<file path="config.mk">
export PLATFORM = ihp-sg13g2
export DESIGN_NAME = fc_auto_align
export DESIGN_NICKNAME = d
export VERILOG_FILES = /design/src/rtl/fc_align_pkg.sv /design/src/rtl/fc_word_capture.sv /design/src/rtl/fc_auto_align.sv
export SDC_FILE = /design/constraint.sdc
export NUM_CORES = 1
export LEC_CHECK = 0
export ABC_AREA = 1
export BUFFER_PORTS_ARGS = -buffer_cell sg13g2_buf_2
export CORE_MARGIN = 20
export CORE_UTILIZATION = 55
export DETAILED_ROUTE_END_ITERATION = 8
export GPL_TIMING_DRIVEN = 1
export PLACE_DENSITY = 0.76
export SLEW_MARGIN = 25
export SYNTH_ARGS = -nofsm -noshare
export SYNTH_HDL_FRONTEND = slang
export SYNTH_SLANG_ARGS = --single-unit
export TNS_END_PERCENT = 50
</file>
<file path="constraint.sdc">
create_clock -name clk320 -period 3.65 [get_ports clk320]
set_input_delay 0 -clock clk320 [delete_from_list [all_inputs] [get_ports clk320]]
set_output_delay 0 -clock clk320 [all_outputs]
set_load 0.01 [all_outputs]
</file>
<file path="src/rtl/fc_align_pkg.sv">
// Shared state encoding and default idle pattern for the fast-command word aligner.
package fc_align_pkg;

  typedef enum logic [1:0] {
    ST_SEARCH = 2'd0,
    ST_LOCKED = 2'd1,
    ST_MANUAL = 2'd2
  } fc_state_e;

  localparam logic [7:0] FC_IDLE_DEFAULT = 8'hF0;

endpackage

</file>
<file path="src/rtl/fc_word_capture.sv">
// Serial-to-parallel front end: shift register, free bit counter and word capture
// register that fires one cycle after the bit counter meets the requested phase.
module fc_word_capture #(
  parameter int WORD_W = 8,
  parameter int PH_W   = $clog2(WORD_W)
) (
  input  logic              clk320,
  input  logic              rst,
  input  logic              fc_i,
  input  logic [PH_W-1:0]   phase_i,
  output logic [WORD_W-1:0] word_o,
  output logic              strobe_o
);

  logic [WORD_W-1:0] shift_q, shift_d;
  logic [WORD_W-1:0] word_q, word_d;
  logic [PH_W-1:0]   bit_cnt_q, bit_cnt_d;
  logic              strobe_q, strobe_d;

  always_comb begin
    shift_d   = {shift_q[WORD_W-2:0], fc_i};
    bit_cnt_d = (bit_cnt_q == PH_W'(WORD_W - 1)) ? '0 : bit_cnt_q + 1'b1;
    strobe_d  = (bit_cnt_q == phase_i);
    word_d    = strobe_d ? shift_q : word_q;
  end

  always_ff @(posedge clk320) begin
    if (rst) begin
      shift_q   <= '0;
      bit_cnt_q <= '0;
      word_q    <= '0;
      strobe_q  <= 1'b0;
    end else begin
      shift_q   <= shift_d;
      bit_cnt_q <= bit_cnt_d;
      word_q    <= word_d;
      strobe_q  <= strobe_d;
    end
  end

  assign word_o   = word_q;
  assign strobe_o = strobe_q;

endmodule

</file>
<file path="src/rtl/fc_auto_align.sv">
// Fast-command word aligner: searches for the idle pattern by slipping the word
// boundary, holds lock until repeated rotated idles are seen, or follows a manual phase.
//
// state  | meaning
// SEARCH | slipping phase one bit per mismatching capture until LOCK_COUNT idles in a row
// LOCKED | boundary trusted; rotated idles counted, UNLOCK_COUNT in a row drop back to SEARCH
// MANUAL | phase forced from manualPhase, no search, locked low
module fc_auto_align
  import fc_align_pkg::*;
#(
  parameter int                WORD_W       = 8,
  parameter logic [WORD_W-1:0] IDLE_WORD    = FC_IDLE_DEFAULT,
  parameter int                LOCK_COUNT   = 16,
  parameter int                UNLOCK_COUNT = 4,
  localparam int               PH_W         = $clog2(WORD_W)
) (
  input  logic              clk320,
  input  logic              rst,
  input  logic              fc,
  input  logic              manualMode,
  input  logic [PH_W-1:0]   manualPhase,
  output logic [WORD_W-1:0] fcd,
  output logic              fcdValid,
  output logic              locked,
  output logic [PH_W-1:0]   phase,
  output logic [7:0]        errCount
);

  localparam logic [7:0] LOCK_LAST   = 8'(LOCK_COUNT - 1);
  localparam logic [7:0] UNLOCK_LAST = 8'(UNLOCK_COUNT - 1);

  fc_state_e         state_q, state_d;
  logic [PH_W-1:0]   phase_q, phase_d, phase_inc;
  logic [7:0]        match_q, match_d;
  logic [7:0]        rot_q, rot_d;
  logic [7:0]        err_q, err_d;
  logic [WORD_W-1:0] cap_word;
  logic              cap_strobe;
  logic              is_rot;

  fc_word_capture #(
    .WORD_W (WORD_W),
    .PH_W   (PH_W)
  ) u_capture (
    .clk320   (clk320),
    .rst      (rst),
    .fc_i     (fc),
    .phase_i  (phase_q),
    .word_o   (cap_word),
    .strobe_o (cap_strobe)
  );

  // A rotation that lands back on the idle pattern is an aligned idle, not an error.
  always_comb begin
    is_rot = 1'b0;
    for (int k = 1; k < WORD_W; k++) begin
      if (cap_word == ((IDLE_WORD << k) | (IDLE_WORD >> (WORD_W - k)))) is_rot = 1'b1;
    end
    if (cap_word == IDLE_WORD) is_rot = 1'b0;
  end

  assign phase_inc = (phase_q == PH_W'(WORD_W - 1)) ? '0 : phase_q + 1'b1;

  always_comb begin
    state_d = state_q;
    phase_d = phase_q;
    match_d = match_q;
    rot_d   = rot_q;
    err_d   = err_q;
    if (cap_strobe) begin
      unique case (state_q)
        ST_SEARCH: begin
          if (cap_word == IDLE_WORD) begin
            if (match_q == LOCK_LAST) begin
              state_d = ST_LOCKED;
              match_d = '0;
              rot_d   = '0;
            end else begin
              match_d = match_q + 8'd1;
            end
          end else begin
            match_d = '0;
            phase_d = phase_inc;
          end
        end
        ST_LOCKED: begin
          if (is_rot) begin
            err_d = (err_q == 8'hFF) ? err_q : err_q + 8'd1;
            if (rot_q == UNLOCK_LAST) begin
              state_d = ST_SEARCH;
              phase_d = phase_inc;
              rot_d   = '0;
              match_d = '0;
            end else begin
              rot_d = rot_q + 8'd1;
            end
          end else if (cap_word == IDLE_WORD) begin
            rot_d = '0;
          end
        end
        default: ;
      endcase
    end
    // Manual control overrides whatever the capture decided this cycle.
    if (manualMode) begin
      state_d = ST_MANUAL;
      phase_d = manualPhase;
      match_d = '0;
      rot_d   = '0;
    end else if (state_q == ST_MANUAL) begin
      state_d = ST_SEARCH;
      match_d = '0;
    end
  end

  always_ff @(posedge clk320) begin
    if (rst) begin
      state_q <= ST_SEARCH;
      phase_q <= '0;
      match_q <= '0;
      rot_q   <= '0;
      err_q   <= '0;
    end else begin
      state_q <= state_d;
      phase_q <= phase_d;
      match_q <= match_d;
      rot_q   <= rot_d;
      err_q   <= err_d;
    end
  end

  assign fcd      = cap_word;
  assign fcdValid = cap_strobe;
  assign locked   = (state_q == ST_LOCKED);
  assign phase    = phase_q;
  assign errCount = err_q;

endmodule

</file>
Yosys cells after proc, flatten, opt, wreduce, memory -nomap -nowiden
Cells that the tools add are included.
Word-level totals
  logic and storage cells: 93
  bits in registers: 49
  input bits: 7
Cells by class
  $add $sub $neg: 5
  equal/unequal tests: 28
  reduce and logical (&&, ||, !) cells: 15
  mux-type cells: 34
  bitwise gates (word level): 1
Operators with widths (number)
  2-to-1 mux 8 bit: 9
  equality test 8 bit, second input constant: 5
  one-hot mux 8 bit (2 select lines): 2
  adder 8 x 1 -> 8 bit, second input constant: 3
  2-to-1 mux 3 bit: 6
  equality test 8 x 4 -> 1 bit, second input constant: 2
  2-to-1 mux 2 bit: 7
  AND reduction 6 bit: 2
  AND reduction 5 bit: 2
  equality test 8 x 2 -> 1 bit, second input constant: 1
  equality test 8 x 5 -> 1 bit, second input constant: 1
  equality test 8 x 6 -> 1 bit, second input constant: 1
  equality test 8 x 7 -> 1 bit, second input constant: 1
  2-to-1 mux 1 bit: 8
  inequality test 4 x 2 -> 1 bit, second input constant: 2
  inequality test 4 bit, second input constant: 2
  AND reduction 4 bit: 2
  adder 3 x 1 -> 3 bit, second input constant: 2
  equality test 3 bit, second input constant: 2
  inequality test 3 x 2 -> 1 bit, second input constant: 2
  one-hot mux 3 bit (2 select lines): 1
  nonzero test 3 bit: 2
  inequality test 2 x 1 -> 1 bit, second input constant: 2
  inequality test 2 bit, second input constant: 2
  12 further kinds: 14

Depth between registers and ports, before layout
  word-level depth: 14
  mapped depth: 13
  depth with buffers taken out: 13

By module
Synthesis repeated with hierarchy kept, for this count alone.
Unflattened totals
  cells, all modules: 334
  area total of the unflattened synthesis: 4878.9 um^2
By module, submodules not included
  fc_auto_align: seq. area each 1420.7 um^2, times used 1, cells each 240, area an instance 3213.3 um^2
  fc_word_capture: seq. area each 979.8 um^2, times used 1, cells each 94, area an instance 1665.6 um^2

Least setup slack after synthesis
No wires, ideal clock.
  path type: register -> register
  start point: register u_capture.word_q[6], in the netlist u_capture.word_o[6]
  end point: register rot_q[6]
  setup time: 120 ps
  arrival: 1099 ps
  slack: 2430 ps
  path buffers: 0
  data required time: 3530 ps
  cell stages (with the launch flop): 11
  path through: dfrbpq_1 inv_4 nor2_2 nor2b_2 nand3_1 or2_1 a21oi_2 nand2_2 nor2_1 nor2_1 nor2_1
On the way
  word-level cells in the longest chain between the ends: 11
  elaborated cells on any way between the ends: 21
  those cells by class: eq/ne (10); mux (10); reduce/logical (1)
RTL lines
  from (decl): line fc_word_capture.sv:16  | logic [WORD_W-1:0] word_q, word_d;
  from (signal assigned): line fc_word_capture.sv:36  | word_q <= word_d;
  equality test 8 bit: line fc_auto_align.sv:57  | if (cap_word == ((IDLE_WORD << k) | (IDLE_WORD >> (WORD_W - k)))) is_rot = 1'b1;
  2-to-1 mux 1 bit (7 in a row): line fc_auto_align.sv:57
  2-to-1 mux 1 bit: line fc_auto_align.sv:59  | if (cap_word == IDLE_WORD) is_rot = 1'b0;
  inequality test 3 x 1 -> 1 bit (no line) or 2-to-1 mux 8 bit (tied branches)
  AND reduction 5 bit (no line) or one-hot mux 8 bit (2 select lines) (tied branches)
  to (signal assigned): line fc_auto_align.sv:127  | rot_q <= rot_d;
  to (decl): line fc_auto_align.sv:35  | logic [7:0] rot_q, rot_d;
Parallel ways exist; a longest one is shown, timed or not.
A chain may end at the register's enable or synchronous reset.

Final worst setup path
  start point: register state_q[0]
  end point: register match_q[6]
On the way
  word-level cells in the longest chain between the ends: 3
  elaborated cells on any way between the ends: 9
  those cells by class: eq/ne (4); mux (1); reduce/logical (4)
RTL lines
  from (decl): line fc_auto_align.sv:32  | fc_state_e state_q, state_d;
  from (signal assigned): line fc_auto_align.sv:124  | state_q <= state_d;
  equality test 2 x 1 -> 1 bit or logical NOT 2 bit (tied branches): line fc_auto_align.sv:71  | unique case (state_q)
  inequality test 2 x 1 -> 1 bit (no line) or nonzero test 2 bit (tied branches)
  AND reduction 4 bit (no line)
  to (signal assigned): line fc_auto_align.sv:126  | match_q <= match_d;
  to (decl): line fc_auto_align.sv:34  | logic [7:0] match_q, match_d;
Parallel ways exist; a longest one is shown, timed or not.

==> results.json <==
{
  "period_needed_ns": 1.46,
  "cts-root-buf": "buf_4",
  "whs_path_depth": 4,
  "ys_ff_latch": 49,
  "gp_congestion": 0.490,
  "hold_end": "phase[0]$_SDFFE_PP0P_",
  "fin_ws_ns": 2.19,
  "crit_path_start_kind": "register",
  "via_per_inst": 5.18,
  "finClkSkew_ns": 0.00270,
  "drive_gt1_share_pct": 12.3,
  "grt_pass1_vias": 2160,
  "max_cap_viol_count": 0,
  "postSynthCellCount": 321,
  "whs_ns": 0.0399,
  "yosys_warnings": 1,
  "vdd_drop_max_mv": 1.93,
  "clk_latency_ns": 0.23,
  "gr-total-overflow": 0,
  "crit_type": "register to register",
  "cts_max_path_buffers": 2,
  "required_ns": 3.76,
  "wirelength_mm": 7.28,
  "portBuffers": 27,
  "r2r-start": "state_q[0]$_SDFFE_PP0P_",
  "fp.dieW_microns": 133,
  "grt_use_total_pct": 6.00,
  "power_density_mw_per_mm2": 194,
  "ios": 28,
  "grt_pass1_wl_mm": 12.1,
  "yosysSeqAreaShare_pct": 50.9,
  "drtAntennaViolNets": 0,
  "start_util_pct": 58.9,
  "cts_tree": "done",
  "critPathMaxFanout": 8,
  "place_worst_setup_slack_ns": 2.22,
  "max_freq_mhz": 683,
  "vias": 2155,
  "coreArea_sq_mm": 0.00801,
  "grt_max_degree": 9,
  "nets": 418,
  "synthDistinctLibCells": 28,
  "hpwlAfterDp_mm": 5.61,
  "final-max-slew-violation-count": 0,
  "htreeDepth": 3,
  "insertedDiodeCount": 0,
  "status": "completed",
  "postCtsSetupBuffers": 0,
  "final.period_utilization_pct": 40.1,
  "cp.arrival_ns": 1.58,
  "timing_hold_violations_final": 0,
  "r2r_end": "match_q[6]$_SDFFE_PP0P_",
  "taps": 0,
  "first_pass_iters": 4,
  "clk_pin_slew_ns": 0.05,
  "end_kind": "register",
  "hold_path_class": "primary input to register",
  "min_from": "manualPhase[0]",
  "rsz0062_at_grt": "no",
  "setup_viol": 0,
  "cts_resized": 0,
  "drt-initial-drc-count": 68,
  "slew_headroom_pct": 86.2,
  "p_leak_nw": 177,
  "placed_area_sq_mm": 0.00532,
  "drv_fanout": 0,
  "area_growth_pct": 17.0,
  "dieArea_sq_mm": 0.0176,
  "cts.sinks": 49,
  "r2r_setup_slack_ns": 2.19,
  "worst_pin_slew_ns": 0.346,
  "antenna_found_initial": 0,
  "avgSynthCellArea_sq_um": 14.7,
  "synth_area_sq_mm": 0.00472,
  "num_rows": 23,
  "cts-buffers-inserted": 9,
  "fin_setup_tns_ns": 0,
  "reg2reg_depth": 11,
  "wl_per_cell_microns": 17.5,
  "design_area_sq_mm": 0.00552,
  "power_mw": 1.07,
  "drc": 0,
  "die_height_microns": 133
}
-- flip-flops by register name, summed over array words and instances, names as in the netlist --
name and count:
u_capture.bit_cnt_q 3, errCount 8, state_q 2, phase 3, match_q 8, u_capture.strobe_o 1
u_capture.word_o 8, rot_q 8, u_capture.shift_q 8
-- power breakdown --
| group | switching (mW) | total (mW) | internal (mW) |
|---|---|---|---|
| clock | 0.118 | 0.215 | 0.0967 |
| sequential | 0.0157 | 0.767 | 0.752 |
| combinational | 0.0517 | 0.0877 | 0.0359 |
-- timing repair --
action                                 4_1_cts  5_1_grt
endpoints found under the hold margin        4        0
hold buffers                                 2        0
setup endpoints to repair                    0        0
-- cells by family after synthesis --
logic type | synth area share, %
XOR/XNOR | 4.31
other | 0.154
buffers and inverters | 5.19
AND/OR/NAND/NOR | 29.0
AO/OA/AOI/OAI | 10.5
flip-flops | 50.9
-- how the worst max path moves through the flow --
| stage | startpoint | endpoint | slack [ns] |
|---|---|---|---|
| final | state_q[0]$_SDFFE_PP0P_ | match_q[6]$_SDFFE_PP0P_ | 2.19 |
| after global routing | state_q[0]$_SDFFE_PP0P_ | match_q[6]$_SDFFE_PP0P_ | 2.04 |
| after CTS | u_capture.word_o[2]$_SDFFE_PP0P_ | rot_q[1]$_SDFFE_PP0P_ | 2.21 |
| after detailed placement | state_q[0]$_SDFFE_PP0P_ | match_q[6]$_SDFFE_PP0P_ | 2.22 |
| after global placement | u_capture.word_o[2]$_SDFFE_PP0P_ | errCount[2]$_SDFFE_PP0P_ | 2.28 |
| after floorplan | u_capture.word_o[6]$_SDFFE_PP0P_ | rot_q[6]$_SDFFE_PP0P_ | 2.43 |
-- cells in the mapped netlist (all sizes together) --
cell type	n	area share (%)
nand2	59	9.4
xnor2	6	1.8
nand3	22	4.2
xor2	8	2.5
and3	1	0.27
nor4	1	0.23
dfrbpq	49	51
inv	34	4.3
or2	1	0.19
nand2b	7	1.3
nand3b	3	0.81
nand4	5	1.2
a21o	1	0.27
o21ai	15	2.9
nor2b	18	3.6
nor3	4	0.77
a21oi	35	6.8
nor2	44	7.0
buf	5	0.92
tiehi	1	0.15
a22oi	2	0.46
-- critical path, cell delays in order, from the launching register on --
cell and delay, ns:
dfrbpq_1 0.23, inv_4 0.05, nor2_1 0.17, buf_1 0.19, inv_1 0.05, a21oi_1 0.12, nor2_1 0.11, nand2_1 0.17
inv_1 0.10, nand2_1 0.06, nand2_1 0.05, nor2_1 0.06
-- cell type report --
cell class,instances,area [sq um]
clock buffers,9,131
clock inverters,7,38.1
fillers,408,2490
inverters,34,201
multi-input cells,232,2060
flip-flops and latches,49,2400
tie cells,49,356
repair buffers,36,328
-- cell usage in the layout (no fill, tap or decap), drive strengths merged --
cell type and n:
nand3b 3, inv 41, a21o 1, or2 1, tiehi 49, nand2b 7
a22oi 2, nor4 1, buf 43, xor2 8, nor2b 18, dfrbpq 49
nand3 22, nand4 5, nand2 59, dlygate4sd3 2, xnor2 6, a21oi 35
nor3 4, nor2 44, and3 1, o21ai 15
-- per-stage QoR --
stage | util, % | cells
after floorplan | - | 369
after global placement | 66.4 | 398
after detailed placement | 66.4 | 398
after CTS | 68.9 | 416
after global routing | 68.9 | 416
final | 68.9 | 416
-- metal layers --
layer	wire, microns	vias to the layer above	track usage (%)
Metal1	-	1210	-
Metal2	3930	924	15.1
Metal3	3260	21	9.62
Metal4	94	0	0
Metal5	0	-	0
Note: power is estimated with default switching activity, not from simulation.
